This run uses the IHP SG13G2 PDK with a modified .lib file. The gates' delay, capacitance and power values were changed, so the results differ from those of the original IHP SG13G2. The other PDK files (.lef, .gds, wire RC) are unchanged.

File: src/rtl/fifo_frame_tx.sv
// Framing stage in front of the byte FIFO: wraps each payload frame as
// FLAG, escaped payload, escaped two's-complement checksum, FLAG.
module fifo_frame_tx #(
  parameter logic [7:0] FLAG    = 8'h7E,
  parameter logic [7:0] ESC     = 8'h7D,
  parameter logic [7:0] ESC_XOR = 8'h20
) (
  input  logic        clk,
  input  logic        srst,
  input  logic [7:0]  in_data,
  input  logic        in_valid,
  input  logic        in_last,
  output logic        in_ready,
  output logic [7:0]  fifo_din,
  output logic        fifo_wr_en,
  input  logic        fifo_full,
  output logic        busy,
  output logic [15:0] frame_count
);

  typedef enum logic [2:0] {
    IDLE, DATA, ESCB, CSUM, CSUM_ESC, EOFR
  } state_t;

  state_t     state, state_n;
  logic [7:0] csum, csum_n;
  logic [7:0] esc_byte, esc_byte_n;
  logic       last_q, last_n;
  logic       fc_inc;
  logic [7:0] ck;

  function automatic logic needs_esc(input logic [7:0] b);
    return (b == FLAG) || (b == ESC);
  endfunction

  // Transmitted checksum makes (payload sum + ck) mod 256 == 0.
  assign ck   = ~csum + 8'd1;
  assign busy = (state != IDLE);

  always_ff @(posedge clk) begin
    if (srst) begin
      state       <= IDLE;
      csum        <= '0;
      esc_byte    <= '0;
      last_q      <= 1'b0;
      frame_count <= '0;
    end else begin
      state    <= state_n;
      csum     <= csum_n;
      esc_byte <= esc_byte_n;
      last_q   <= last_n;
      if (fc_inc) frame_count <= frame_count + 16'd1;
    end
  end

  always_comb begin
    state_n    = state;
    csum_n     = csum;
    esc_byte_n = esc_byte;
    last_n     = last_q;
    fc_inc     = 1'b0;
    in_ready   = 1'b0;
    fifo_wr_en = 1'b0;
    fifo_din   = '0;
    // Outputs stay quiet while reset is held so the FIFO sees no stray write.
    if (!srst) begin
      unique case (state)
        IDLE: begin
          if (in_valid && !fifo_full) begin
            fifo_wr_en = 1'b1;
            fifo_din   = FLAG;
            csum_n     = '0;
            state_n    = DATA;
          end
        end
        DATA: begin
          in_ready = !fifo_full;
          if (in_valid && !fifo_full) begin
            fifo_wr_en = 1'b1;
            csum_n     = csum + in_data;
            if (needs_esc(in_data)) begin
              fifo_din   = ESC;
              esc_byte_n = in_data ^ ESC_XOR;
              last_n     = in_last;
              state_n    = ESCB;
            end else begin
              fifo_din = in_data;
              state_n  = in_last ? CSUM : DATA;
            end
          end
        end
        ESCB: begin
          if (!fifo_full) begin
            fifo_wr_en = 1'b1;
            fifo_din   = esc_byte;
            state_n    = last_q ? CSUM : DATA;
          end
        end
        CSUM: begin
          if (!fifo_full) begin
            fifo_wr_en = 1'b1;
            if (needs_esc(ck)) begin
              fifo_din = ESC;
              state_n  = CSUM_ESC;
            end else begin
              fifo_din = ck;
              state_n  = EOFR;
            end
          end
        end
        CSUM_ESC: begin
          if (!fifo_full) begin
            fifo_wr_en = 1'b1;
            fifo_din   = ck ^ ESC_XOR;
            state_n    = EOFR;
          end
        end
        EOFR: begin
          if (!fifo_full) begin
            fifo_wr_en = 1'b1;
            fifo_din   = FLAG;
            fc_inc     = 1'b1;
            state_n    = IDLE;
          end
        end
        default: state_n = IDLE;
      endcase
    end
  end

endmodule

File: config.mk
export PLATFORM = ihp-sg13g2
export DESIGN_NAME = fifo_frame_tx
export DESIGN_NICKNAME = d
export VERILOG_FILES = /design/src/rtl/fifo_frame_tx.sv
export SDC_FILE = /design/constraint.sdc
export NUM_CORES = 1
export LEC_CHECK = 0
export BUFFER_PORTS_ARGS = -buffer_cell sg13g2_buf_4
export CAP_MARGIN = 20
export CORE_MARGIN = 24
export CORE_UTILIZATION = 50
export CTS_CLUSTER_DIAMETER = 80
export DETAILED_ROUTE_END_ITERATION = 8
export GPL_TIMING_DRIVEN = 0
export HOLD_SLACK_MARGIN = 0.12
export LIB_FILES = /design/modified/sg13g2_stdcell_typ_1p20V_25C.lib
export PLACE_DENSITY = 0.8
export SLEW_MARGIN = 15
export SYNTH_ARGS = -nofsm -noshare
export SYNTH_HDL_FRONTEND = slang
export SYNTH_SLANG_ARGS = --single-unit
File: constraint.sdc
create_clock -name clk -period 3.36 [get_ports clk]
set_clock_uncertainty 0.05 [all_clocks]
set_input_delay 0 -clock clk [delete_from_list [all_inputs] [get_ports clk]]
set_output_delay 0 -clock clk [all_outputs]
set_load 0.1 [all_outputs]
File: ihp-sg13g2_excerpts/config.mk
# From ihp-sg13g2/config.mk (excerpt)
# The design's config.mk overrides what is set with ?=.
export DONT_USE_CELLS += \
sg13g2_lgcp_1 \
sg13g2_sighold \
sg13g2_slgcp_1 \
sg13g2_dfrbp_2
export IO_PLACER_V ?= Metal2
export IO_PLACER_H ?= Metal3
export MIN_ROUTING_LAYER    ?= Metal2
export MAX_ROUTING_LAYER    ?= Metal5
File: ihp-sg13g2_excerpts/tech.lef
# From ihp-sg13g2/lef/sg13g2_tech.lef (excerpt)
LAYER Metal1
  TYPE ROUTING ;
  DIRECTION HORIZONTAL ;
  PITCH 0.42 ;
  WIDTH 0.16 ;
END Metal1
LAYER Metal2
  TYPE ROUTING ;
  DIRECTION VERTICAL ;
  PITCH 0.48 ;
  WIDTH 0.20 ;
END Metal2
LAYER Metal3
  TYPE ROUTING ;
  DIRECTION HORIZONTAL ;
  PITCH 0.42 ;
  WIDTH 0.20 ;
END Metal3
LAYER Metal4
  TYPE ROUTING ;
  DIRECTION VERTICAL ;
  PITCH 0.48 ;
  WIDTH 0.20 ;
END Metal4
LAYER Metal5
  TYPE ROUTING ;
  DIRECTION HORIZONTAL ;
  PITCH 0.42 ;
  WIDTH 0.20 ;
END Metal5
# From ihp-sg13g2/lef/sg13g2_stdcell.lef (excerpt)
SITE CoreSite
  CLASS CORE ;
  SIZE 0.48 BY 3.78 ;
END CoreSite
File: ihp-sg13g2_excerpts/setRC.tcl
# From ihp-sg13g2/setRC.tcl (excerpt)
# kohm/um and pF/um, for estimates until the routed wires are extracted.
set_layer_rc -layer Metal2 -resistance 2.53519E-03 -capacitance 1.69121E-04
set_layer_rc -layer Metal3 -resistance 1.54329E-03 -capacitance 1.82832E-04
set_layer_rc -layer Metal4 -resistance 6.31424E-04 -capacitance 1.66454E-04
set_layer_rc -layer Metal5 -resistance 6.84051E-04 -capacitance 8.57431E-05
set_wire_rc -signal -resistance 2.07259E-03 -capacitance 1.73072E-04
set_wire_rc -clock -resistance 2.48603E-03 -capacitance 1.44812E-04
File: ihp-sg13g2_excerpts/modified/cells.lib
/* modified .lib: these are not the original PDK's values */
/* An excerpt, not the whole library; the values are the modified ones that the flow read. Cells:
   for some kinds of gate, the type with the most instances after synthesis of the first run. It
   also covers part of the worst setup path after layout of the first run. Some of that path's arcs
   have their delay table, with only the index points near the path's slews and loads. Of an arc's
   conditions, only those that set its delay on the path are kept. The other tables are samples, cut
   to their first index points. Other cells, attributes and tables are omitted. */
/* /design/modified/sg13g2_stdcell_typ_1p20V_25C.lib (modified) */
library (sg13g2_stdcell_typ_1p20V_25C) {
  delay_model : table_lookup;
  capacitive_load_unit (1,pf);
  leakage_power_unit : "1pW";
  time_unit : "1ns";
  voltage_unit : "1V";
  input_threshold_pct_fall : 50;
  input_threshold_pct_rise : 50;
  nom_voltage : 1.2;
  output_threshold_pct_fall : 50;
  output_threshold_pct_rise : 50;
  slew_lower_threshold_pct_fall : 20;
  slew_lower_threshold_pct_rise : 20;
  slew_upper_threshold_pct_fall : 80;
  slew_upper_threshold_pct_rise : 80;
  power_lut_template (POWER_7x7ds1) {
    variable_1 : input_transition_time;
    variable_2 : total_output_net_capacitance;
  }
  lu_table_template (TIMING_DELAY_7x7ds1) {
    variable_1 : input_net_transition;
    variable_2 : total_output_net_capacitance;
  }
  power_lut_template (passive_POWER_7x1ds1) {
    variable_1 : input_transition_time;
  }
  cell (sg13g2_a21oi_1) {
    area : 9.072;
    cell_leakage_power : 46.9356;
    pin (Y) {
      direction : "output";
      function : "!((A1*A2)+B1)";
      max_capacitance : 0.3;
      timing () {
        related_pin : "A1";
        timing_sense : negative_unate;
        timing_type : combinational;
        cell_rise (TIMING_DELAY_7x7ds1) {
          index_1 ("0.0186, 0.0966, 0.174");
          index_2 ("0.001, 0.0234, 0.039");
          values ( \
            "0.0469102, 0.178703, 0.268736", \
            "0.0726478, 0.211162, 0.301619", \
            "0.0867366, 0.238452, 0.33006" \
          );
        }
      }
    }
    pin (A1) {
      direction : "input";
      capacitance : 0.00355643;
    }
    pin (A2) {
      direction : "input";
      capacitance : 0.0035984;
    }
    pin (B1) {
      direction : "input";
      capacitance : 0.00339638;
    }
  }
  cell (sg13g2_and2_1) {
    area : 9.072;
    cell_leakage_power : 86.6943;
    pin (X) {
      direction : "output";
      function : "(A*B)";
      max_capacitance : 0.3;
      timing () {
        related_pin : "A";
        timing_sense : positive_unate;
        timing_type : combinational;
        cell_rise (TIMING_DELAY_7x7ds1) {
          index_1 ("0.0186, 0.0966");
          index_2 ("0.001, 0.0234");
          values ( \
            "0.0716013, 0.145889", \
            "0.106366, 0.181705" \
          );
        }
      }
    }
    pin (A) {
      direction : "input";
      capacitance : 0.00345788;
    }
    pin (B) {
      direction : "input";
      capacitance : 0.00344912;
    }
  }
  cell (sg13g2_buf_1) {
    area : 7.2576;
    cell_leakage_power : 78.3251;
    pin (X) {
      direction : "output";
      function : "A";
      max_capacitance : 0.3;
      timing () {
        related_pin : "A";
        timing_sense : positive_unate;
        timing_type : combinational;
        cell_fall (TIMING_DELAY_7x7ds1) {
          index_1 ("0.174, 0.3294, 0.6408");
          index_2 ("0.039, 0.0648, 0.108");
          values ( \
            "0.307709, 0.396978, 0.545702", \
            "0.355806, 0.445174, 0.593948", \
            "0.422019, 0.511175, 0.659429" \
          );
        }
      }
    }
    pin (A) {
      direction : "input";
      capacitance : 0.00226339;
    }
  }
  cell (sg13g2_dfrbpq_1) {
    area : 48.9888;
    cell_leakage_power : 239.943;
    pin (Q) {
      direction : "output";
      function : "IQ";
      max_capacitance : 0.3;
      timing () {
        related_pin : "CLK";
        timing_sense : non_unate;
        timing_type : rising_edge;
        cell_rise (TIMING_DELAY_7x7ds1) {
          index_1 ("0.0186, 0.0966");
          index_2 ("0.001, 0.0234, 0.039");
          values ( \
            "0.221963, 0.31461, 0.376118", \
            "0.275314, 0.368777, 0.43045" \
          );
        }
      }
    }
    pin (CLK) {
      direction : "input";
      capacitance : 0.00296356;
      internal_power () {
        rise_power (passive_POWER_7x1ds1) {
          index_1 ("0.0186, 0.0966, 0.174");
          values ( \
            "0.00872697, 0.0084218, 0.00844265" \
          );
        }
      }
    }
    pin (D) {
      direction : "input";
      capacitance : 0.00151899;
    }
    pin (RESET_B) {
      direction : "input";
      capacitance : 0.00544273;
    }
    ff (IQ,IQN) {
      clear : "RESET_B'";
      clocked_on : "CLK";
      next_state : "D";
    }
  }
  cell (sg13g2_inv_1) {
    area : 5.4432;
    cell_leakage_power : 25.8313;
    pin (Y) {
      direction : "output";
      function : "!(A)";
      max_capacitance : 0.3;
      timing () {
        related_pin : "A";
        timing_sense : negative_unate;
        timing_type : combinational;
        cell_fall (TIMING_DELAY_7x7ds1) {
          index_1 ("0.0966, 0.174, 0.3294");
          index_2 ("0.001, 0.0234");
          values ( \
            "0.0634947, 0.18856", \
            "0.0806509, 0.243032", \
            "0.102349, 0.324544" \
          );
        }
      }
    }
    pin (A) {
      direction : "input";
      capacitance : 0.00321154;
    }
  }
  cell (sg13g2_mux2_1) {
    area : 18.144;
    cell_leakage_power : 135.486;
    pin (X) {
      direction : "output";
      function : "(!S*A0)+(S*A1)";
      max_capacitance : 0.3;
      timing () {
        related_pin : "A0";
        timing_sense : positive_unate;
        timing_type : combinational;
        cell_rise (TIMING_DELAY_7x7ds1) {
          index_1 ("0.0186, 0.0966, 0.174");
          index_2 ("0.001, 0.0234");
          values ( \
            "0.128308, 0.243", \
            "0.185985, 0.301217", \
            "0.225233, 0.341916" \
          );
        }
      }
    }
    pin (A0) {
      direction : "input";
      capacitance : 0.00333666;
    }
    pin (A1) {
      direction : "input";
      capacitance : 0.00346153;
    }
    pin (S) {
      direction : "input";
      capacitance : 0.00606037;
    }
  }
  cell (sg13g2_nand2_1) {
    area : 7.2576;
    cell_leakage_power : 68.2463;
    pin (Y) {
      direction : "output";
      function : "!(A*B)";
      max_capacitance : 0.3;
      timing () {
        related_pin : "A";
        timing_sense : negative_unate;
        timing_type : combinational;
        cell_rise (TIMING_DELAY_7x7ds1) {
          index_1 ("0.0186, 0.0966, 0.174");
          index_2 ("0.001, 0.0234");
          values ( \
            "0.0281703, 0.107707", \
            "0.0541949, 0.160596", \
            "0.0671823, 0.202502" \
          );
        }
      }
    }
    pin (A) {
      direction : "input";
      capacitance : 0.00401144;
    }
    pin (B) {
      direction : "input";
      capacitance : 0.00413959;
    }
  }
  cell (sg13g2_nor2_1) {
    area : 7.2576;
    cell_leakage_power : 44.7787;
    pin (Y) {
      direction : "output";
      function : "!(A+B)";
      max_capacitance : 0.3;
      internal_power () {
        related_pin : "B";
        rise_power (POWER_7x7ds1) {
          index_1 ("0.0186, 0.0966, 0.174");
          index_2 ("0.001, 0.0234");
          values ( \
            "0.00234026, 0.00277798", \
            "0.00225287, 0.00251261", \
            "0.00241431, 0.00248944" \
          );
        }
      }
    }
    pin (A) {
      direction : "input";
      capacitance : 0.00301027;
    }
    pin (B) {
      direction : "input";
      capacitance : 0.00288987;
    }
  }
  cell (sg13g2_nor2_2) {
    area : 10.8864;
    pin (Y) {
      direction : "output";
      function : "!(A+B)";
      max_capacitance : 0.3;
      timing () {
        related_pin : "A";
        timing_sense : negative_unate;
        timing_type : combinational;
        cell_rise (TIMING_DELAY_7x7ds1) {
          index_1 ("0.174, 0.3294, 0.6408");
          index_2 ("0.001, 0.0234");
          values ( \
            "0.110394, 0.23788", \
            "0.131189, 0.293755", \
            "0.15326, 0.375406" \
          );
        }
      }
    }
    pin (A) {
      direction : "input";
      capacitance : 0.00574529;
    }
    pin (B) {
      direction : "input";
      capacitance : 0.00554828;
    }
  }
  cell (sg13g2_o21ai_1) {
    area : 9.072;
    cell_leakage_power : 69.652;
    pin (Y) {
      direction : "output";
      function : "!((A1+A2)*B1)";
      max_capacitance : 0.3;
      timing () {
        related_pin : "B1";
        timing_sense : negative_unate;
        timing_type : combinational;
        when : "(!A1 * A2)";
        cell_rise (TIMING_DELAY_7x7ds1) {
          index_1 ("0.0966, 0.174");
          index_2 ("0.001, 0.0234, 0.039");
          values ( \
            "0.0714886, 0.210576, 0.286974", \
            "0.0893926, 0.262333, 0.344989" \
          );
        }
      }
    }
    pin (A1) {
      direction : "input";
      capacitance : 0.00468645;
    }
    pin (A2) {
      direction : "input";
      capacitance : 0.00464343;
    }
    pin (B1) {
      direction : "input";
      capacitance : 0.00446139;
    }
  }
  cell (sg13g2_or2_1) {
    area : 9.072;
    cell_leakage_power : 101.108;
    pin (X) {
      direction : "output";
      function : "(A+B)";
      max_capacitance : 0.3;
      timing () {
        related_pin : "A";
        timing_sense : positive_unate;
        timing_type : combinational;
        cell_rise (TIMING_DELAY_7x7ds1) {
          index_1 ("0.0186, 0.0966");
          index_2 ("0.001, 0.0234, 0.039");
          values ( \
            "0.0738404, 0.160267, 0.217164", \
            "0.122525, 0.209637, 0.266603" \
          );
        }
      }
    }
    pin (A) {
      direction : "input";
      capacitance : 0.00340687;
    }
    pin (B) {
      direction : "input";
      capacitance : 0.00317003;
    }
  }
  cell (sg13g2_tiehi) {
    area : 7.2576;
    cell_leakage_power : 43.5496;
    pin (L_HI) {
      direction : "output";
      function : "1";
    }
  }
  cell (sg13g2_xnor2_1) {
    area : 14.5152;
    cell_leakage_power : 132.442;
    pin (Y) {
      direction : "output";
      function : "!(A^B)";
      max_capacitance : 0.3;
      timing () {
        related_pin : "A";
        timing_sense : non_unate;
        timing_type : combinational;
        cell_rise (TIMING_DELAY_7x7ds1) {
          index_1 ("0.0186, 0.0966");
          index_2 ("0.001, 0.0234");
          values ( \
            "0.0859458, 0.294536", \
            "0.129462, 0.345361" \
          );
        }
      }
      internal_power () {
        related_pin : "B";
        rise_power (POWER_7x7ds1) {
          index_1 ("0.0186, 0.0966, 0.174");
          index_2 ("0.001, 0.0234, 0.039");
          values ( \
            "0.0081933, 0.00815925, 0.00797336", \
            "0.00784599, 0.00800837, 0.00796891", \
            "0.00785174, 0.00802273, 0.00796609" \
          );
        }
      }
    }
    pin (A) {
      direction : "input";
      capacitance : 0.00550935;
    }
    pin (B) {
      direction : "input";
      capacitance : 0.00498654;
    }
  }
}
(results with the modified .lib)
# Cells and area after synthesis of the first run, for the excerpt's cell types

Instances and area:

| cell type        | count | total area (um2) |
|---|---|---|
| nor2_1           | 49    | 355.6 |
| dfrbpq_1         | 36    | 1,763.6 |
| nand2_1          | 23    | 166.9 |
| a21oi_1          | 18    | 163.3 |
| o21ai_1          | 18    | 163.3 |
| xnor2_1          | 14    | 203.2 |
| buf_1            | 12    | 87.1 |
| and2_1           | 10    | 90.7 |
| inv_1            | 9     | 49.0 |
| or2_1            | 8     | 72.6 |
| mux2_1           | 6     | 108.9 |
| nor2_2           | 2     | 21.8 |
| tiehi            | 1     | 7.3 |
| other types (21) | 109   | 1,269.7 |
| total            | 315   | 4,523.0 |

# Cell delays on the worst setup path of the routed design of the first run

With extracted wires. A load is pins plus wire; the timer also models wire resistance, so a delay can differ from the table's value at that load.

Path kind: reg-to-output
Launch clock arrival: 0.3800 ns

Arcs:

| cell type | arc      | transitions  | input wire delay (ns) | input slew (ns) | load (pF) | cell delay (ns) | output arrival (ns) |
|---|---|---|---|---|---|---|---|
| dfrbpq_1  | CLK -> Q | rise -> rise | 0.0000                | 0.0741          | 0.0072    | 0.2858          | 0.6658 |
| buf_4     | A -> X   | rise -> rise | 0.0001                | 0.0563          | 0.0181    | 0.1628          | 0.8288 |
| buf_1     | A -> X   | rise -> rise | 0.0001                | 0.0555          | 0.0420    | 0.2839          | 1.1128 |
| inv_1     | A -> Y   | rise -> fall | 0.0002                | 0.2732          | 0.0199    | 0.2636          | 1.3765 |
| buf_1     | A -> X   | fall -> fall | 0.0002                | 0.2094          | 0.0505    | 0.3574          | 1.7342 |
| nor2_2    | A -> Y   | fall -> rise | 0.0013                | 0.2505          | 0.0108    | 0.1836          | 1.9191 |
| buf_1     | A -> X   | rise -> rise | 0.0001                | 0.1259          | 0.0407    | 0.3187          | 2.2379 |
| o21ai_1   | B1 -> Y  | rise -> fall | 0.0004                | 0.2654          | 0.0055    | 0.1463          | 2.3846 |
| o21ai_1   | B1 -> Y  | fall -> rise | 0.0000                | 0.1617          | 0.0039    | 0.1082          | 2.4929 |
| nor2b_1   | B_N -> Y | rise -> rise | 0.0000                | 0.1204          | 0.0070    | 0.2180          | 2.7109 |
| buf_4     | A -> X   | rise -> rise | 0.0001                | 0.1540          | 0.1023    | 0.3387          | 3.0498 |

Arrival: 3.0513 ns
Required time: 3.3100 ns
Setup slack: 0.2587 ns

(results with the modified .lib)
==> results.json, run 1 <==
{
  "post_dp_cell_area_um2": 5450,
  "die_area_um2": 20500,
  "finalCritPeriodShare_pct": 92.3,
  "finalNetCount": 438,
  "cts_root_buffer": "buf_4",
  "synth_cells": 315,
  "n_antenna_cell": 0,
  "final_cell_area_um2": 5720,
  "worst_path_max_delay_cell": "buf_1",
  "antenna_found_initial": 0,
  "max_stage_delay_ns": 0.36,
  "nFillCells": 453,
  "area_delta_synth_final_pct": 26.5,
  "min_path_type": "input pin to flop",
  "final_common_cell": "nor2_1",
  "ys_ff_latch": 36,
  "cts_tree": "built",
  "core_area_um2": 8620,
  "finalSetupViolCount": 0,
  "fin_crit_ns": 3.10,
  "ios": 40,
  "drv_fanout": 0,
  "synth_area_leaders": "dfrbpq_1 (39%), nor2_1 (7.9%), xnor2_1 (4.5%)",
  "post-dp-hpwl_um": 7670,
  "cts-buffers-inserted": 9,
  "fin_tns_setup_ns": 0,
  "grt_pass1_wl_um": 15900,
  "cts_buffer_depth": 2,
  "metal2_length_um": 5060,
  "startpoint_type": "flop",
  "drt_iter0_drc": 266,
  "ys_warn_count": 1,
  "path_clk_slew_ns": 0.07,
  "drv_slew": 0,
  "cp-end-kind": "output pin",
  "worst_path_most_repeated_cell": "buf_1",
  "yosysTopAreaCellShare_pct": 39.0,
  "multi_input_area_um2": 2500,
  "drc": 0,
  "timing_worst_setup_path_type": "flop to output pin",
  "max-slew-margin-rel_pct": 67.2,
  "gp_congestion": 0.485,
  "floorplan.rows": 24,
  "rsz0062_at_grt": "false",
  "nWellTaps": 0,
  "p_leak_nw": 147,
  "cts_num_sinks": 36,
  "die_w_um": 143,
  "syn_avg_cell_area_um2": 14.4,
  "path_buf_inv": 6,
  "cp_top_family": "buffers and inverters",
  "status": "finished, final reports clean",
  "regArea_um2": 1760,
  "maxCapViolCount": 0,
  "ir_drop_mv": 1.17,
  "ant_nets": 0,
  "dp.cells": 407,
  "power_density_nw_per_um2": 142,
  "mostFrequentLayoutCells": "nor2_1 (49), buf_4 (47), dfrbpq_1 (36), tiehi (36), buf_1 (34)",
  "required_ns": 3.31,
  "grt-ovfl-total": 0,
  "insertion_delay_ns": 0.38,
  "start_util_pct": 52.5,
  "drt-total-wl_um": 9800,
  "final_cells": 427,
  "drive_above_1_share_pct": 14.3,
  "worst_pin_slew_ns": 0.821,
  "die_h_um": 143,
  "critPathArrivalTime_ns": 3.05,
  "post_drt_via_cell_ratio": 5.88,
  "dr.pass1.iters": 4,
  "wl_per_cell_um": 23.0,
  "io_buffer_count": 35,
  "ys.flop_type": "dfrbpq_1",
  "htreeDepth": 3,
  "path_cells": "buf_4, buf_1, inv_1, buf_1, nor2_2, buf_1, o21ai_1, o21ai_1, nor2b_1, buf_4",
  "synth_seq_area_share_pct": 39.0,
  "fmax_mhz": 322,
  "vias": 2509,
  "hold_violations": 0,
  "grt_usage_pct": 7.01,
  "syn_area_um2": 4520,
  "wl_metal3_um": 4110,
  "wl_metal4_um": 635,
  "grt_pass1_vias": 2527,
  "yosys.area.top_type": "dfrbpq_1",
  "path_max_fanout": 8,
  "synth_cell_type_count": 34,
  "grt_max_degree": 9
}
-- logic make-up after synthesis --
group,Yosys count,share of synthesized area [%]
flip-flops,36,39.0
AND/OR/NAND/NOR,157,31.2
AO/OA/AOI/OAI,58,13.4
XOR/XNOR,25,8.02
other,1,0.160
multiplexers,6,2.41
buffers and inverters,32,5.90
-- worst reg2reg max path: cells and delay by family, from the launching register on --
family / cells / stage delay (ns)
AND/OR/NAND/NOR: 4 / 0.77
multiplexers: 1 / 0.42
buffers and inverters: 2 / 0.41
AO/OA/AOI/OAI: 2 / 0.63
flip-flops: 1 / 0.30
-- cells in the mapped netlist (6+ instances only) --
library cell	instances
xnor2_1	14
nand2b_1	7
mux2_1	6
dfrbpq_1	36
inv_1	9
buf_2	7
xor2_1	11
a21oi_1	18
nor2_1	49
nand3b_1	9
nand3_1	8
o21ai_1	18
a221oi_1	8
buf_1	12
nand2_1	23
nor4_1	13
and2_1	10
nor3_1	10
or2_1	8
a22oi_1	9
-- where the power goes --
part | internal (W) | switching (W)
Clock | 0.000124 | 0.000109
Sequential | 0.000456 | 0.000000941
Combinational | 0.0000461 | 0.0000739
Total | 0.000626 | 0.000184
-- repair_timing --
action / 4_1_cts / 5_1_grt
hold buffers: 7 / 0
endpoints found under the setup margin: 0 / 2
resized for setup: 0 / 1
endpoints found under the hold margin: 9 / 0
setup buffers: 0 / 0
-- flip-flops by register name, indices dropped and copies added, names as in the netlist --
name,flops
esc_byte,8
last_q,1
state,3
csum,8
frame_count,16
-- worst paths after layout --
kind                            depth (start not counted)          end        start  slack, ns
worst max register to register                          9      csum[6]      csum[2]       0.61
worst min-delay path                                    5      csum[5]   in_data[5]       0.18
worst min register to register                          1  esc_byte[7]  esc_byte[7]       0.38
worst max-delay path                                   10  fifo_din[0]     state[0]       0.26
-- final cells by class --
cell class / instances / area share, %
Multi-Input combinational cell: 246 / 43.6
Sequential cell: 36 / 30.8
Timing Repair Buffer: 64 / 13.7
Tie cell: 36 / 4.57
Buffer: 23 / 3.80
Clock buffer: 9 / 2.28
Inverter: 9 / 0.856
Clock inverter: 4 / 0.380
-- through the flow --
stage	util [%]	setup WS (ns)	hold slack [ns]	power (W)
detailed placement	63.2	0.651	0.211	0.000578
global route	66.4	0.0282	0.171	0.000847
finish	66.4	0.259	0.182	0.000811
global placement	61.3	0.959	0.200	0.000572
CTS	66.2	0.273	0.159	0.000815
floorplan	-	0.728	0.0844	0.000542
-- metal layers --
layer	global-route usage [%]	part of all wire (%)
Metal3	10.1	42
Metal2	18.6	52
Metal4	0.345	6.5
Metal5	0	0
Power figures use the tool's default switching activity.
==> run 2, diff against run 1 <==
--- a/config.mk
+++ b/config.mk
@@ -5,6 +5,7 @@
 export SDC_FILE = /design/constraint.sdc
 export NUM_CORES = 1
 export LEC_CHECK = 0
+export ABC_AREA = 1
 export BUFFER_PORTS_ARGS = -buffer_cell sg13g2_buf_4
 export CAP_MARGIN = 20
 export CORE_MARGIN = 24
@@ -14,7 +15,7 @@
 export GPL_TIMING_DRIVEN = 0
 export HOLD_SLACK_MARGIN = 0.12
 export LIB_FILES = /design/modified/sg13g2_stdcell_typ_1p20V_25C.lib
-export PLACE_DENSITY = 0.8
+export PLACE_DENSITY = 0.81
 export SLEW_MARGIN = 15
 export SYNTH_ARGS = -nofsm -noshare
 export SYNTH_HDL_FRONTEND = slang
(results with the modified .lib)
==> results.json, run 2 <==
{
  "status": "finished, final reports clean",
  "power_density_nw_per_um2": 151,
  "largest_register_ffs": 16,
  "required_ns": 3.31,
  "top_regs": "frame_count (16), csum (8), esc_byte (8)",
  "worst_path_most_repeated_cell": "nor2_2",
  "ys_top_cells_by_count": "nand2_1 (43), inv_1 (38), dfrbpq_1 (36), nor2_1 (30), a21oi_1 (29)",
  "grt_pass1_vias": 2179,
  "drt_iter0_drc": 150,
  "grt_pass1_wl_um": 13100,
  "wl_per_cell_um": 20.5,
  "ys_ff_latch": 36,
  "rsz0062_at_grt": "false",
  "path_cells": "nor2_2, inv_2, nor2_2, inv_4, buf_1, nor2_2, buf_2, inv_4, nor2_1, o21ai_1, nand2_1, buf_4",
  "holdCritStartpoint": "in_data[6]",
  "final_cell_area_um2": 5280,
  "maxCapViolCount": 0,
  "rr_worst_depth": 12,
  "hold_end": "csum[7]",
  "r2r_end": "esc_byte[1]",
  "syn_area_um2": 4070,
  "gp_congestion": 0.488,
  "die_area_um2": 19100,
  "dp.cells": 382,
  "fin_crit_ns": 3.03,
  "mostFrequentLayoutCells": "buf_4 (48), nand2_1 (43), inv_1 (42)",
  "wl_metal4_um": 360,
  "synth_seq_area_share_pct": 43.3,
  "ios": 40,
  "grt_usage_pct": 6.12,
  "drc": 0,
  "p_leak_nw": 131,
  "min_path_type": "input pin to flop",
  "synth_cells": 302,
  "path_clk_slew_ns": 0.07,
  "dr.pass1.iters": 4,
  "cts_root_buffer": "buf_4",
  "drv_fanout": 0,
  "syn_avg_cell_area_um2": 13.5,
  "n_antenna_cell": 0,
  "timing_worst_setup_path_type": "flop to output pin",
  "die_h_um": 138,
  "startpoint_type": "flop",
  "max_stage_delay_ns": 0.33,
  "drive_above_1_share_pct": 19.2,
  "grt_max_degree": 9,
  "max-slew-margin-rel_pct": 85.1,
  "fmax_mhz": 330,
  "htreeDepth": 3,
  "antenna_found_initial": 0,
  "ys.flop_type": "dfrbpq_1",
  "hold_ws_ns": 0.199,
  "cp-end-kind": "output pin",
  "cp_top_family": "buffers and inverters",
  "worst_path_max_delay_cell": "dfrbpq_1",
  "post-place-ws_ns": 0.547,
  "wl_metal3_um": 3580,
  "worst_pin_slew_ns": 0.374,
  "cts-buffers-inserted": 9,
  "ys_warn_count": 1,
  "ant_nets": 0,
  "vias": 2225,
  "io_buffer_count": 39,
  "post_drt_via_cell_ratio": 5.47,
  "path_buf_inv": 6,
  "top_register": "frame_count",
  "fin_tns_setup_ns": 0,
  "postCtsSetupBuffers": 0,
  "finalNetCount": 418,
  "critPathArrivalTime_ns": 2.98,
  "core_area_um2": 7800,
  "floorplan.rows": 23,
  "cts_tree": "built",
  "ir_drop_mv": 1.55,
  "post_dp_cell_area_um2": 4930,
  "setup_ws_ns": 0.332,
  "yosysTopAreaCellShare_pct": 43.3,
  "final_cells": 407,
  "drt-total-wl_um": 8350,
  "start_util_pct": 52.2,
  "insertion_delay_ns": 0.37,
  "rr_startpoint": "state[2]",
  "finalSetupViolCount": 0,
  "final_common_cell": "buf_4",
  "hold_violations": 0,
  "nWellTaps": 0,
  "area_delta_synth_final_pct": 29.8,
  "yosys.area.top_type": "dfrbpq_1",
  "cts_num_sinks": 36,
  "finalCritPeriodShare_pct": 90.1,
  "grt-ovfl-total": 0,
  "min_path_cells": 7,
  "post-dp-hpwl_um": 6570,
  "rrSetupSlack_ns": 0.62,
  "die_w_um": 138,
  "metal2_length_um": 4410,
  "path_max_fanout": 8,
  "synth_most_common_cell": "nand2_1",
  "cts_buffer_depth": 2,
  "synth_area_leaders": "dfrbpq_1 (43%), nand2_1 (7.7%), a21oi_1 (6.5%)",
  "synth_cell_type_count": 28,
  "drv_slew": 0
}
## run 2: cell count changes after synthesis, sizes merged, moves of 8 or more
cell / change
nand2: +27
xnor2: -10
buf: -19
nor3: +9
a21oi: +11
nor4: -13
inv: +37
nand3b: -8
or2: -8
nor2: -11
## run 2: worst register-to-register path, delay by kind of cell, from the launching register on
| family | cells | stage delay, ns |
|---|---|---|
| DFF | 1 | 0.33 |
| and+or+nand+nor | 4 | 0.87 |
| AOI/OAI and AO/OA | 2 | 0.22 |
| buffers and inverters | 6 | 1.13 |
## run 2: layer usage
metal   track usage, %  part of all wire (%)  vias to the layer above
Metal5               0                     0                        -
Metal4               0                   4.3                        0
Metal3            9.02                    43                       42
Metal2            16.4                    53                      993
Metal1               -                     -                     1190
## run 2: cells by family after synthesis
| group | count (synthesis) | synth area share [%] |
|---|---|---|
| compound gates | 58 | 14.1 |
| flops | 36 | 43.3 |
| buf+inv | 50 | 7.67 |
| xor+xnor | 9 | 3.21 |
| simple gates | 148 | 31.5 |
| other cells | 1 | 0.178 |
## run 2: per-stage QoR
stage	utilization, %	total power (W)
floorplan	-	0.000533
global placement	62.7	0.000564
detailed placement	63.2	0.000566
CTS	67.7	0.000805
global route	67.7	0.000832
finish	67.7	0.000799
## run 2: where the power goes
part / internal [W] / switching [W]
Clock: 0.000124 / 0.000104
Combinational: 0.0000428 / 0.0000673
Sequential: 0.000457 / 0.00000327
## run 2: worst max path at each step
| stage | startpoint | cells after the start | slack (ns) | endpoint |
|---|---|---|---|---|
| 4_1_cts | state[2] | 12 | 0.23 | fifo_din[0] |
| 3_3_place_gp | csum[0] | 13 | 0.95 | fifo_din[1] |
| 6_report | state[2] | 12 | 0.33 | fifo_din[0] |
| 5_1_grt | csum[0] | 12 | 0.06 | fifo_din[0] |
| 3_5_place_dp | state[2] | 12 | 0.55 | esc_byte[1] |
| 2_1_floorplan | frame_count[3] | 10 | 0.77 | frame_count[15] |
## run 2: cell type report
class                   count  area (um2)
flip-flops and latches     36        1760
fillers                   400        2520
inverters                  46         283
clock buffers               9         131
tie cells                  36         261
repair buffers             57         807
clock inverters             4        21.8
plain buffers               4        29.0
multi-input cells         215        1990
## run 2: what timing repair did
action	4_1_cts	5_1_grt
hold buffers	12	0
setup endpoints to repair	0	3
resized for setup	0	1
endpoints found under the hold margin	15	0
